## config.mk

```make
export PLATFORM = ihp-sg13g2
export DESIGN_NAME = uart_apb_master
export DESIGN_NICKNAME = d
export VERILOG_FILES = /design/src/rtl/uart_apb_master.sv
export SDC_FILE = /design/constraint.sdc
export NUM_CORES = 1
export LEC_CHECK = 0
export BUFFER_PORTS_ARGS = -buffer_cell sg13g2_buf_4
export CAP_MARGIN = 20
export CORE_AREA = 30 30 189 223
export CTS_CLUSTER_SIZE = 8
export DETAILED_ROUTE_END_ITERATION = 7
export DIE_AREA = 0 0 219 253
export SLEW_MARGIN = 20
export SYNTH_ARGS = -nofsm -noshare
export SYNTH_HDL_FRONTEND = slang
export SYNTH_SLANG_ARGS = --single-unit
```

## constraint.sdc

```tcl
create_clock -name clk -period 3.45 [get_ports clk]
set_input_delay 0.1725 -clock clk [delete_from_list [all_inputs] [get_ports clk]]
set_output_delay 0.1725 -clock clk [all_outputs]
set_load 0.005 [all_outputs]
```

## src/rtl/uart_apb_master.sv

```systemverilog
// UART-driven APB initiator: parses 0x57/0x52 command frames, runs one APB transfer, returns status (+ read data) bytes.
// Define UART_APB_TIMEOUT_EN to abort ACCESS after APB_TIMEOUT cycles without PREADY (status 0x02).
module uart_apb_master #(
  parameter int RX_TIMEOUT  = 100000,
  parameter int APB_TIMEOUT = 1024
) (
  input  logic        clk,
  input  logic        rstn,
  input  logic [7:0]  rx_data_i,
  input  logic        rx_valid_i,
  output logic [7:0]  tx_data_o,
  output logic        tx_valid_o,
  input  logic        tx_done_i,
  output logic        PSEL_o,
  output logic        PENABLE_o,
  output logic        PWRITE_o,
  output logic [31:0] PADDR_o,
  output logic [31:0] PWDATA_o,
  input  logic [31:0] PRDATA_i,
  input  logic        PREADY_i,
  input  logic        PSLVERR_i,
  output logic        busy_o
);

  typedef enum logic [2:0] {IDLE, ADDR, WDATA, SETUP, ACCESS, RESP} state_t;

  localparam logic [7:0] OP_WR     = 8'h57;
  localparam logic [7:0] OP_RD     = 8'h52;
  localparam logic [7:0] ST_OK     = 8'h00;
  localparam logic [7:0] ST_SLVERR = 8'h01;
  localparam logic [7:0] ST_TMO    = 8'h02;
  localparam logic [7:0] ST_BADOP  = 8'h03;

  state_t      state, state_nxt;
  logic [1:0]  byte_cnt;
  logic [31:0] rx_timer;
  logic [7:0]  status;
  logic [31:0] rdata;
  logic [2:0]  tx_idx;
  logic [2:0]  tx_last;
  logic        tx_valid;
  logic        rx_expired;
  logic        tx_last_done;
  logic        apb_expired;

  // An arriving byte always beats a simultaneous timer expiry.
  assign rx_expired   = !rx_valid_i && (rx_timer == 32'(RX_TIMEOUT - 1));
  assign tx_last      = (PWRITE_o || status == ST_BADOP) ? 3'd0 : 3'd4;
  assign tx_last_done = tx_valid && tx_done_i && (tx_idx == tx_last);
  assign tx_valid_o   = tx_valid;

`ifdef UART_APB_TIMEOUT_EN
  logic [31:0] apb_timer;

  assign apb_expired = !PREADY_i && (apb_timer == 32'(APB_TIMEOUT - 1));

  always_ff @(posedge clk or negedge rstn) begin
    if (!rstn)                apb_timer <= 32'd0;
    else if (state != ACCESS) apb_timer <= 32'd0;
    else                      apb_timer <= apb_timer + 32'd1;
  end
`else
  assign apb_expired = 1'b0;
`endif

  always_ff @(posedge clk or negedge rstn) begin
    if (!rstn) state <= IDLE;
    else       state <= state_nxt;
  end

  always_comb begin
    state_nxt = state;
    case (state)
      IDLE:
        if (rx_valid_i)
          state_nxt = (rx_data_i == OP_WR || rx_data_i == OP_RD) ? ADDR : RESP;
      ADDR:
        if (rx_valid_i && byte_cnt == 2'd3) state_nxt = PWRITE_o ? WDATA : SETUP;
        else if (rx_expired)                state_nxt = IDLE;
      WDATA:
        if (rx_valid_i && byte_cnt == 2'd3) state_nxt = SETUP;
        else if (rx_expired)                state_nxt = IDLE;
      SETUP:  state_nxt = ACCESS;
      ACCESS:
        if (PREADY_i || apb_expired) state_nxt = RESP;
      RESP:
        if (tx_last_done) state_nxt = IDLE;
      default: state_nxt = IDLE;
    endcase
  end

  always_comb begin
    PSEL_o    = (state == SETUP) || (state == ACCESS);
    PENABLE_o = (state == ACCESS);
    busy_o    = !(state == IDLE || state == ADDR || state == WDATA);
    case (tx_idx)
      3'd1:    tx_data_o = rdata[7:0];
      3'd2:    tx_data_o = rdata[15:8];
      3'd3:    tx_data_o = rdata[23:16];
      3'd4:    tx_data_o = rdata[31:24];
      default: tx_data_o = status;
    endcase
  end

  always_ff @(posedge clk or negedge rstn) begin
    if (!rstn) begin
      byte_cnt <= 2'd0;
      rx_timer <= 32'd0;
      PWRITE_o <= 1'b0;
      PADDR_o  <= 32'd0;
      PWDATA_o <= 32'd0;
      status   <= ST_OK;
      rdata    <= 32'd0;
      tx_idx   <= 3'd0;
      tx_valid <= 1'b0;
    end else begin
      case (state)
        IDLE: begin
          byte_cnt <= 2'd0;
          rx_timer <= 32'd0;
          if (rx_valid_i) begin
            if (rx_data_i == OP_WR || rx_data_i == OP_RD) PWRITE_o <= (rx_data_i == OP_WR);
            else                                          status   <= ST_BADOP;
          end
        end
        ADDR, WDATA: begin
          if (rx_valid_i) begin
            rx_timer <= 32'd0;
            byte_cnt <= byte_cnt + 2'd1;
            if (state == ADDR) PADDR_o[{byte_cnt, 3'b000} +: 8]  <= rx_data_i;
            else               PWDATA_o[{byte_cnt, 3'b000} +: 8] <= rx_data_i;
          end else begin
            rx_timer <= rx_timer + 32'd1;
          end
        end
        ACCESS: begin
          if (PREADY_i) begin
            status <= PSLVERR_i ? ST_SLVERR : ST_OK;
            if (!PWRITE_o) rdata <= PRDATA_i;
          end else if (apb_expired) begin
            status <= ST_TMO;
            rdata  <= 32'd0;
          end
        end
        RESP: begin
          // Drop valid for one cycle after each done, then present the next byte.
          if (!tx_valid) begin
            tx_valid <= 1'b1;
          end else if (tx_done_i) begin
            tx_valid <= 1'b0;
            tx_idx   <= tx_idx + 3'd1;
          end
        end
        default: ;
      endcase
      if (state != RESP && state_nxt == RESP) begin
        tx_valid <= 1'b1;
        tx_idx   <= 3'd0;
      end
    end
  end

endmodule

```

==> results of run 1 <==
## synth_stat cells
cell / n / share of area, %
sg13g2_dfrbpq_1: 140 / 58
sg13g2_mux2_1: 100 / 15
sg13g2_nand2_1: 42 / 2.6
sg13g2_nor2_1: 40 / 2.4
sg13g2_o21ai_1: 39 / 3.0
sg13g2_buf_1: 34 / 2.1
sg13g2_a21oi_1: 23 / 1.8
sg13g2_nand3_1: 19 / 1.5
sg13g2_inv_1: 16 / 0.73
sg13g2_nand4_1: 16 / 1.5
sg13g2_nor2b_1: 15 / 1.1
sg13g2_a22oi_1: 13 / 1.2
sg13g2_nor3_1: 9 / 0.69
sg13g2_xnor2_1: 9 / 1.1
sg13g2_xor2_1: 9 / 1.1
sg13g2_and2_1: 8 / 0.61
sg13g2_nor4_1: 8 / 0.73
sg13g2_buf_2: 7 / 0.54
sg13g2_nand2b_1: 7 / 0.54
sg13g2_a21o_1: 5 / 0.54
sg13g2_and4_1: 5 / 0.61
sg13g2_and3_1: 4 / 0.43
sg13g2_nand3b_1: 4 / 0.43
sg13g2_or4_1: 3 / 0.37
sg13g2_buf_8: 2 / 0.40
sg13g2_nor4_2: 2 / 0.37
sg13g2_or2_1: 2 / 0.15
sg13g2_or3_1: 2 / 0.21
sg13g2_inv_2: 1 / 0.061
sg13g2_nor3_2: 1 / 0.14
## through the flow
stage | instance area (sq um) | hold slack, ns | cells | util (%) | setup slack, ns
6_report | 15800 | 0.0233 | 815 | 52.8 | 1.73
5_1_grt | 15800 | 0.00216 | 815 | 52.8 | 1.55
4_1_cts | 15700 | 0.000371 | 811 | 52.6 | 1.71
3_5_place_dp | 13700 | 0.286 | 720 | 45.7 | 1.78
3_3_place_gp | 13700 | 0.278 | 720 | 45.7 | 1.84
2_1_floorplan | 11900 | 0.270 | 585 | - | 2.11
## layer usage
layer,up-vias,GRT usage (%),wire [microns]
Metal5,-,0,0
Metal4,0,0.00776,549
Metal3,102,10.1,11700
Metal2,2407,15.6,13900
Metal1,2612,-,-
## path summary, 6_finish.rpt
path                                   start           end  slack [ns]  depth (start not counted)
worst max-delay path               tx_idx[1]  tx_data_o[3]        1.73                          6
worst min-delay path            PRDATA_i[13]     rdata[13]        0.02                          2
worst max register to register   rx_timer[0]  rx_timer[23]        1.78                          5
worst min register to register    PADDR_o[2]    PADDR_o[2]        0.29                          2
max in group asynchronous               rstn  rx_timer[14]        2.07                          6
min in group asynchronous               rstn     rdata[17]        0.39                          2
## placed cells by master, fill, tap and decap left out, types with 19 or more instances in the layout
| cell type | netlist | final |
|---|---|---|
| sg13g2_a21oi_1 | 23 | 23 |
| sg13g2_buf_1 | 34 | 56 |
| sg13g2_buf_4 | 0 | 122 |
| sg13g2_buf_8 | 2 | 33 |
| sg13g2_dfrbpq_1 | 140 | 140 |
| sg13g2_dlygate4sd3_1 | 0 | 34 |
| sg13g2_inv_1 | 16 | 28 |
| sg13g2_mux2_1 | 100 | 100 |
| sg13g2_nand2_1 | 42 | 42 |
| sg13g2_nand3_1 | 19 | 19 |
| sg13g2_nor2_1 | 40 | 40 |
| sg13g2_o21ai_1 | 39 | 39 |
## kinds of logic after synthesis
family	Yosys count	synth area share [%]
xor+xnor	18	2.20
flops	140	57.8
simple gates	187	14.4
compound gates	80	6.47
mux	100	15.3
buf+inv	60	3.81
## registers in the layout, summed over array words and instances (netlist names)
signal and flops:
PADDR_o 32, PWRITE_o 1, PWDATA_o 32, rdata 32
tx_valid_o 1, byte_cnt 2, rx_timer 32, tx_idx 3
status 2, state 3
## repair_timing
item,4_1_cts,5_1_grt
endpoints found under the hold margin,30,7
setup endpoints to repair,0,0
hold buffers,30,4
## report_power, final
group / total, mW / switching (mW) / internal [mW]
registers: 2.99 / 0.187 / 2.80
clock network: 1.97 / 0.586 / 1.38
logic: 1.11 / 0.471 / 0.637
## critical path: cells and delay by family (launching register included)
family / cells / cell delay (ns)
buf+inv: 3 / 0.48
simple gates: 1 / 0.23
compound gates: 2 / 0.30
flops: 1 / 0.17
## area by class of cell
cell class	count	area [sq um]	share of cell area, %
clock inverter	12	65.3	0.413
multi-input combinational	385	4550	28.8
clock buffer	49	1500	9.52
sequential	140	6860	43.4
inverter	17	94.3	0.597
timing repair buffer	212	2730	17.3
==> results.py, run 1 <==
metrics = {
    "route": {
        "vias_cell": 6.28,
        "ant_nets": 0,
        "drt_iter0_markers": 243,
        "drc_errors": 0,
        "drt_pre_antenna_iters": 4,
        "routed-via-count": 5121,
        "routedWlPerCell_microns": 32.0,
        "detail_route.wirelength_microns": 26100,
    },
    "pwr": {
        "power-per-cell-area_mw_per_mm2": 384,
        "static-leakage-power_nw": 1020,
        "finalPower_mw": 6.07,
        "power.ir.vdd_worst_mv": 18.1,
    },
    "place": {
        "io_buffer_count": 122,
        "gpl.final_weighted_congestion": 0.574,
        "dp_hpwl_microns": 20100,
    },
    "critical_path": {
        "cp_data_arrival_time_ns": 1.54,
        "cpMaxStageDelayCell": "sg13g2_nor2b_1",
        "worst_setup_ep_type": "output port",
        "worst-endpoint-required_ns": 3.28,
        "worstPathCellList": "buf_1, buf_1, nor2b_1, a22oi_1, o21ai_1, buf_4",
        "largest_fanout_on_the_critical_path": 8,
        "timing.setup.critical_path_class": "flip-flop to output port",
        "critical_path.startpoint_type": "flip-flop",
        "slowest_stage_delay_on_critical_path_ns": 0.23,
        "path_common_cell": "sg13g2_buf_1",
    },
    "layout": {
        "final_layout_size_suffix_gt1_share_pct": 21.5,
        "fillerInstances": 1592,
        "antenna-diode-count": 0,
        "layout_net_count": 851,
        "syn_to_final_growth_pct": 33.3,
    },
    "floorplan": {
        "floorplan.die.height_microns": 253,
        "floorplan.initialDensity_pct": 39.6,
        "ioPinCount": 123,
        "die_area_sq_mm": 0.0554,
        "num_tap_cells": 0,
        "core_area_sq_mm": 0.0299,
        "die_width_microns": 219,
        "num_rows": 50,
    },
    "sta": {
        "rsz0062_at_grt": "false",
        "transition_at_the_pin_with_the_smallest_max_transition_slack_ns": 0.779,
        "clock.fmax_ghz": 0.583,
        "final-hold-violation-count": 0,
        "setup_viol": 0,
        "worst_slew_margin_rel_pct": 68.9,
        "finalClockSkew_ns": 0.00980,
        "part_of_the_cycle_the_worst_path_needs_pct": 49.7,
        "drv_fanout": 1,
        "crit_path_time_final_ns": 1.72,
        "fin_tns_setup_ns": 0,
        "timing_max_transition_violations_final": 0,
    },
    "global_routing": {
        "grt_start_max_net_pins": 17,
        "grt_pass1_wl_microns": 39700,
        "global_route.overflow_total": 0,
        "first_global_vias": 5506,
        "total_routing_usage_reported_by_global_routing_pct": 6.29,
        "grt_antenna_before_repair": 0,
    },
    "yosys": {
        "postSynthCellCount": 585,
        "ys_seq_area_share_pct": 57.8,
        "post_synth.cell_area_avg_sq_um": 20.3,
        "netlist_area_sq_mm": 0.0119,
        "synth-warning-count": 1,
        "yosys_register_bits": 140,
        "postSynthNetCount": 631,
        "yosys.cell_types.count": 30,
    },
    "run_status": {
        "run_status": "finished, violations left",
        "violations_in_the_final_reports": "max-fanout violations",
    },
    "clock_network": {
        "clock-root-buffer": "sg13g2_buf_8",
        "cts_clk_pin_slew_worst_paths_ns": 0.03,
        "ctsLongestPathBuffers": 3,
        "clkSinkCount": 140,
        "ctsHtreeMaxLevel": 5,
        "post-cts-setup-buffer-count": 0,
        "clk_latency_ns": 0.37,
        "tritoncts": "built",
        "post_cts.resized_instances": 0,
        "clock_buffer_count_from_cts": 49,
    },
    "job": {
        "drv_cap": 0,
    },
    "min_path": {
        "timing.hold.worst.class": "input pin to flip-flop",
    },
}
Power figures use the tool's default switching activity.
==> run 2, diff against run 1 <==
==> constraint.sdc (replaced) <==
create_clock -name clk -period 1.4 [get_ports clk]
set_input_delay 0.07 -clock clk [delete_from_list [all_inputs] [get_ports clk]]
set_output_delay 0.07 -clock clk [all_outputs]
set_load 0.005 [all_outputs]
==> run 2 against run 1 <==
Compared with the run above: highest routed layer is now Metal5; combinational power increased to 2.6 times the previous value; flip-flop and latch count did not move; setup slack worse by 1.6 ns; hold slack got worse by 0.0020 ns; the flow still finishes with violations (max-fanout violations); sequential power is 150% higher; power is 150% higher; non-clock buffer count increased by 43.
==> results.py, run 2 (same netlist as run 1, synthesis figures left out) <==
metrics = {
    "run_status": {
        "run_status": "finished, violations left",
        "violations_in_the_final_reports": "max-fanout violations",
    },
    "clock_network": {
        "clk_latency_ns": 0.37,
        "ctsLongestPathBuffers": 3,
        "clock-root-buffer": "sg13g2_buf_8",
        "tritoncts": "built",
        "clkSinkCount": 140,
        "cts_clk_pin_slew_worst_paths_ns": 0.02,
        "ctsHtreeMaxLevel": 5,
        "clock_buffer_count_from_cts": 49,
    },
    "sta": {
        "setup_viol": 0,
        "worst_slew_margin_rel_pct": 88.8,
        "transition_at_the_pin_with_the_smallest_max_transition_slack_ns": 0.282,
        "crit_path_time_final_ns": 1.29,
        "timing_max_transition_violations_final": 0,
        "final_layout_worst_hold_slack_ns": 0.0212,
        "part_of_the_cycle_the_worst_path_needs_pct": 92.5,
        "clock.fmax_ghz": 0.772,
        "final-hold-violation-count": 0,
        "drv_fanout": 1,
        "finalClockSkew_ns": 0.0154,
    },
    "layout": {
        "final_layout_size_suffix_gt1_share_pct": 23.2,
        "layout.cells.most_common": "sg13g2_dfrbpq_1",
        "post-route-util_pct": 54.2,
        "antenna-diode-count": 0,
        "final_area_sq_mm": 0.0162,
        "syn_to_final_growth_pct": 36.7,
        "layout_net_count": 894,
        "fillerInstances": 1553,
        "multi_input_comb_area_sq_mm": 0.00458,
        "layout_common_cells": "sg13g2_dfrbpq_1 (139), sg13g2_buf_4 (124), sg13g2_mux2_1 (100)",
        "final-seq-area_sq_mm": 0.00686,
    },
    "floorplan": {
        "num_tap_cells": 0,
        "die_area_sq_mm": 0.0554,
        "floorplan.initialDensity_pct": 39.6,
        "core_area_sq_mm": 0.0299,
        "ioPinCount": 123,
        "die_width_microns": 219,
        "num_rows": 50,
        "floorplan.die.height_microns": 253,
    },
    "route": {
        "ant_nets": 0,
        "drc_errors": 0,
        "detail_route.wirelength_microns": 26200,
        "vias_cell": 6.18,
        "drt_pre_antenna_iters": 5,
        "drt_iter0_markers": 230,
        "routed-via-count": 5302,
        "routedWlPerCell_microns": 30.6,
    },
    "place": {
        "gpl.final_weighted_congestion": 0.568,
        "dp_hpwl_microns": 20200,
        "placed_area_sq_mm": 0.0139,
        "io_buffer_count": 122,
    },
    "global_routing": {
        "grt_antenna_before_repair": 0,
        "grt_start_max_net_pins": 17,
        "total_routing_usage_reported_by_global_routing_pct": 6.26,
        "grt_pass1_wl_microns": 40000,
        "first_global_vias": 5521,
        "global_route.overflow_total": 0,
    },
    "critical_path": {
        "cp_data_arrival_time_ns": 1.54,
        "critical_path.startpoint_type": "flip-flop",
        "largest_fanout_on_the_critical_path": 7,
        "timing.critical_path.buf_inv": 1,
        "worst-endpoint-required_ns": 1.65,
        "worst_setup_ep_type": "flip-flop",
        "timing.setup.critical_path_class": "flip-flop to flip-flop",
        "r2r_path_end": "rx_timer[24]",
        "rrSetupSlack_ns": 0.11,
        "worst_flop_to_flop_path_startpoint": "rx_timer[7]",
        "worst_r2r_path_depth": 6,
        "slowest_stage_delay_on_critical_path_ns": 0.23,
        "cpLargestDelayFamily": "simple AND/OR/NAND/NOR gates",
        "worstPathCellList": "nand4_1, nor3_1, nand3_1, buf_1, or4_1, nand2_1",
        "cpMaxStageDelayCell": "sg13g2_dfrbpq_1",
    },
    "pwr": {
        "static-leakage-power_nw": 1000,
        "power.ir.vdd_worst_mv": 11.2,
        "power-per-cell-area_mw_per_mm2": 931,
    },
    "min_path": {
        "timing.hold.worst.class": "input pin to asynchronous set/reset pin",
    },
    "job": {
        "drv_cap": 0,
    },
}
## run 2: per-stage QoR
stage          setup TNS [ns]  worst slack, ns  total power [mW]  instances
6_report                    0            0.105              15.1        858
5_1_grt               -0.0102         -0.00885              15.8        858
4_1_cts                     0         0.000928              15.2        848
3_5_place_dp                0           0.0528              10.2        752
3_3_place_gp                0            0.103              10.1        752
2_1_floorplan               0           0.0646              8.65        585
## run 2: layout make-up
cell class	count	area share, %
Sequential cell	140	42.3
Multi-Input combinational cell	385	28.2
Timing Repair Buffer	255	19.2
Clock buffer	49	9.28
Inverter	17	0.582
Clock inverter	12	0.403
## run 2: how the worst max path moves through the flow
stage	start	endpoint	cells after the start
6_report	rx_timer[7]	rx_timer[24]	6
5_1_grt	rx_timer[10]	rx_timer[14]	7
4_1_cts	state[1]	busy_o	6
3_5_place_dp	rx_timer[2]	rx_timer[14]	7
3_3_place_gp	rx_timer[2]	rx_timer[20]	7
2_1_floorplan	rx_timer[0]	rx_timer[23]	7
## run 2: what timing repair did
action / in CTS / in global routing
resized for setup: 4 / 14
hold buffers: 35 / 0
setup endpoints to repair: 8 / 19
pin swaps: 0 / 5
setup buffers: 0 / 10
endpoints found under the hold margin: 37 / 0
## run 2: power breakdown
group	switching [mW]	total, mW	internal, mW
combinational	1.21	2.89	1.68
clock	1.43	4.84	3.41
sequential	0.458	7.37	6.91
total	3.10	15.1	12.0
## run 2: metal layers
| metal | global-route usage, % | wire length [microns] |
|---|---|---|
| Metal3 | 10.1 | 11600 |
| Metal4 | 0 | 661 |
| Metal2 | 15.5 | 14000 |
| Metal5 | 0 | 13 |
==> run 3, diff against run 2 <==
--- a/config.mk
+++ b/config.mk
@@ -5,12 +5,14 @@
 export SDC_FILE = /design/constraint.sdc
 export NUM_CORES = 1
 export LEC_CHECK = 0
+export ABC_CLOCK_PERIOD_IN_PS = 1400
 export BUFFER_PORTS_ARGS = -buffer_cell sg13g2_buf_4
 export CAP_MARGIN = 20
 export CORE_AREA = 30 30 189 223
 export CTS_CLUSTER_SIZE = 8
 export DETAILED_ROUTE_END_ITERATION = 7
 export DIE_AREA = 0 0 219 253
+export MAX_ROUTING_LAYER = Metal4
 export SLEW_MARGIN = 20
 export SYNTH_ARGS = -nofsm -noshare
 export SYNTH_HDL_FRONTEND = slang
==> run 3 against run 2 <==
Compared with the run above: the flow still finishes with violations (max-fanout violations); combinational power is essentially flat; sequential power is essentially flat; clock power is essentially flat; global-route usage grew 2.4 points; fmax is essentially flat; first-iteration DRC count grew 3.9%.
==> results.py, run 3 (same netlist as run 1, synthesis figures left out) <==
metrics = {
    "run_status": {
        "violations_in_the_final_reports": "max-fanout violations",
        "run_status": "finished, violations left",
    },
    "pwr": {
        "switching_power_mw": 3.09,
        "power_report.internal_total_mw": 12.0,
        "combPwrFrac_pct": 19.1,
        "static-leakage-power_nw": 1000,
        "power.switching_fraction_pct": 20.5,
        "power.ir.vdd_worst_mv": 11.2,
        "p_seq_share_pct": 48.8,
        "finalPower_mw": 15.1,
        "power-per-cell-area_mw_per_mm2": 930,
        "p_clk_share_pct": 32.0,
    },
    "layout": {
        "antenna-diode-count": 0,
        "final_layout_size_suffix_gt1_share_pct": 23.1,
        "layout_net_count": 895,
        "layout_common_cells": "sg13g2_dfrbpq_1 (139), sg13g2_buf_4 (124), sg13g2_mux2_1 (100)",
        "final_area_sq_mm": 0.0162,
        "layout.cells.most_common": "sg13g2_dfrbpq_1",
        "fillerInstances": 1553,
        "syn_to_final_growth_pct": 36.8,
    },
    "sta": {
        "setup_viol": 0,
        "drv_fanout": 1,
        "timing_max_transition_violations_final": 0,
        "fin_tns_setup_ns": 0,
        "worst_slew_margin_rel_pct": 89.0,
        "part_of_the_cycle_the_worst_path_needs_pct": 92.6,
        "crit_path_time_final_ns": 1.30,
        "final-hold-violation-count": 0,
        "finalClockSkew_ns": 0.0180,
        "rsz0062_at_grt": "true",
        "clock.fmax_ghz": 0.772,
        "transition_at_the_pin_with_the_smallest_max_transition_slack_ns": 0.276,
    },
    "place": {
        "placed_area_sq_mm": 0.0139,
        "io_buffer_count": 122,
        "dp_hpwl_microns": 20200,
        "gpl.final_weighted_congestion": 0.710,
    },
    "floorplan": {
        "core_area_sq_mm": 0.0299,
        "floorplan.initialDensity_pct": 39.6,
        "die_width_microns": 219,
        "die_area_sq_mm": 0.0554,
        "floorplan.die.height_microns": 253,
        "ioPinCount": 123,
        "num_rows": 50,
        "num_tap_cells": 0,
    },
    "clock_network": {
        "ctsHtreeMaxLevel": 5,
        "clk_latency_ns": 0.38,
        "clock-root-buffer": "sg13g2_buf_8",
        "cts_clk_pin_slew_worst_paths_ns": 0.02,
        "tritoncts": "built",
        "clock_buffer_count_from_cts": 49,
        "ctsLongestPathBuffers": 3,
        "clkSinkCount": 140,
    },
    "global_routing": {
        "grt_pass1_wl_microns": 40200,
        "first_global_vias": 5556,
        "total_routing_usage_reported_by_global_routing_pct": 8.68,
        "global_route.overflow_total": 0,
        "grt_antenna_before_repair": 0,
        "grt_start_max_net_pins": 17,
    },
    "route": {
        "drc_errors": 0,
        "routed-via-count": 5318,
        "ant_nets": 0,
        "routedWlPerCell_microns": 30.5,
        "drt_iter0_markers": 239,
        "vias_cell": 6.19,
        "detail_route.wirelength_microns": 26200,
        "drt_pre_antenna_iters": 5,
    },
    "critical_path": {
        "timing.setup.critical_path_class": "flip-flop to flip-flop",
        "worst-endpoint-required_ns": 1.64,
        "worst_r2r_path_depth": 6,
        "cp_data_arrival_time_ns": 1.54,
        "worst_setup_ep_type": "flip-flop",
        "largest_fanout_on_the_critical_path": 4,
        "source_of_the_critical_timing_path": "rx_timer[10]",
        "rrSetupSlack_ns": 0.10,
        "cp-endpoint": "rx_timer[19]",
        "worst_flop_to_flop_path_startpoint": "rx_timer[10]",
        "r2r_path_end": "rx_timer[19]",
        "critical_path.startpoint_type": "flip-flop",
    },
    "min_path": {
        "timing.hold.worst.class": "input pin to flip-flop",
    },
    "job": {
        "drv_cap": 0,
    },
}
run 3: cell types whose count changed in the layout (fill, tap and decap cells not counted):
cell,before,now
sg13g2_buf_1,81,82
sg13g2_buf_2,14,13
sg13g2_dlygate4sd3_1,35,36
run 3: worst max-delay path, cell delays in order (launching register included):
cell,delay [ns]
sg13g2_dfrbpq_1,0.21
sg13g2_nand3_1,0.19
sg13g2_buf_1,0.12
sg13g2_nor4_1,0.26
sg13g2_nand4_1,0.19
sg13g2_xor2_1,0.13
sg13g2_nor2_1,0.07
run 3: power by group through the flow:
stage / sequential, mW / clock [mW] / combinational, mW
after floorplan: 7.23 / 0 / 1.41
after global placement: 7.39 / 0 / 2.73
after detailed placement: 7.42 / 0 / 2.79
after CTS: 7.38 / 4.88 / 2.88
after global routing: 7.48 / 5.10 / 3.20
final: 7.37 / 4.83 / 2.89
run 3: layout make-up:
type	count	area (sq um)	share of cell area, %
clock buffers	49	1500	9.27
inverters	17	94.3	0.581
multi-input cells	385	4580	28.2
repair buffers	256	3120	19.3
flip-flops and latches	140	6860	42.3
clock inverters	12	65.3	0.403
run 3: what timing repair did:
item,CTS,global route
endpoints found under the hold margin,37,1
hold buffers,35,1
pin swaps,0,5
endpoints found under the setup margin,8,21
setup buffers,0,10
resized for setup,4,13
run 3: how the worst min path moves through the flow:
stage,start,end,slack (ns),depth (start not counted)
CTS,rstn,rdata[26],0.02,2
finish,PREADY_i,status[1],0.03,3
floorplan,rstn,PADDR_o[0],0.17,0
global placement,PSLVERR_i,status[0],0.26,3
detailed placement,PSLVERR_i,status[0],0.26,3
global route,rx_data_i[7],PADDR_o[15],0.03,3
run 3: routing by layer:
metal	routed length (microns)	up-vias	GRT usage (%)
Metal1	-	2708	-
Metal2	14000	2491	15.6
Metal3	11600	119	10.0
Metal5	0	-	-
Metal4	609	0	0
run 3: stage by stage:
step	hold WS [ns]	cells	setup WS [ns]	util, %
2_1_floorplan	0.167	585	0.0646	-
3_3_place_gp	0.259	752	0.103	46.5
3_5_place_dp	0.259	752	0.0528	46.5
4_1_cts	0.0200	848	0.000928	53.7
5_1_grt	0.0299	859	-0.00987	54.2
6_report	0.0318	859	0.104	54.2
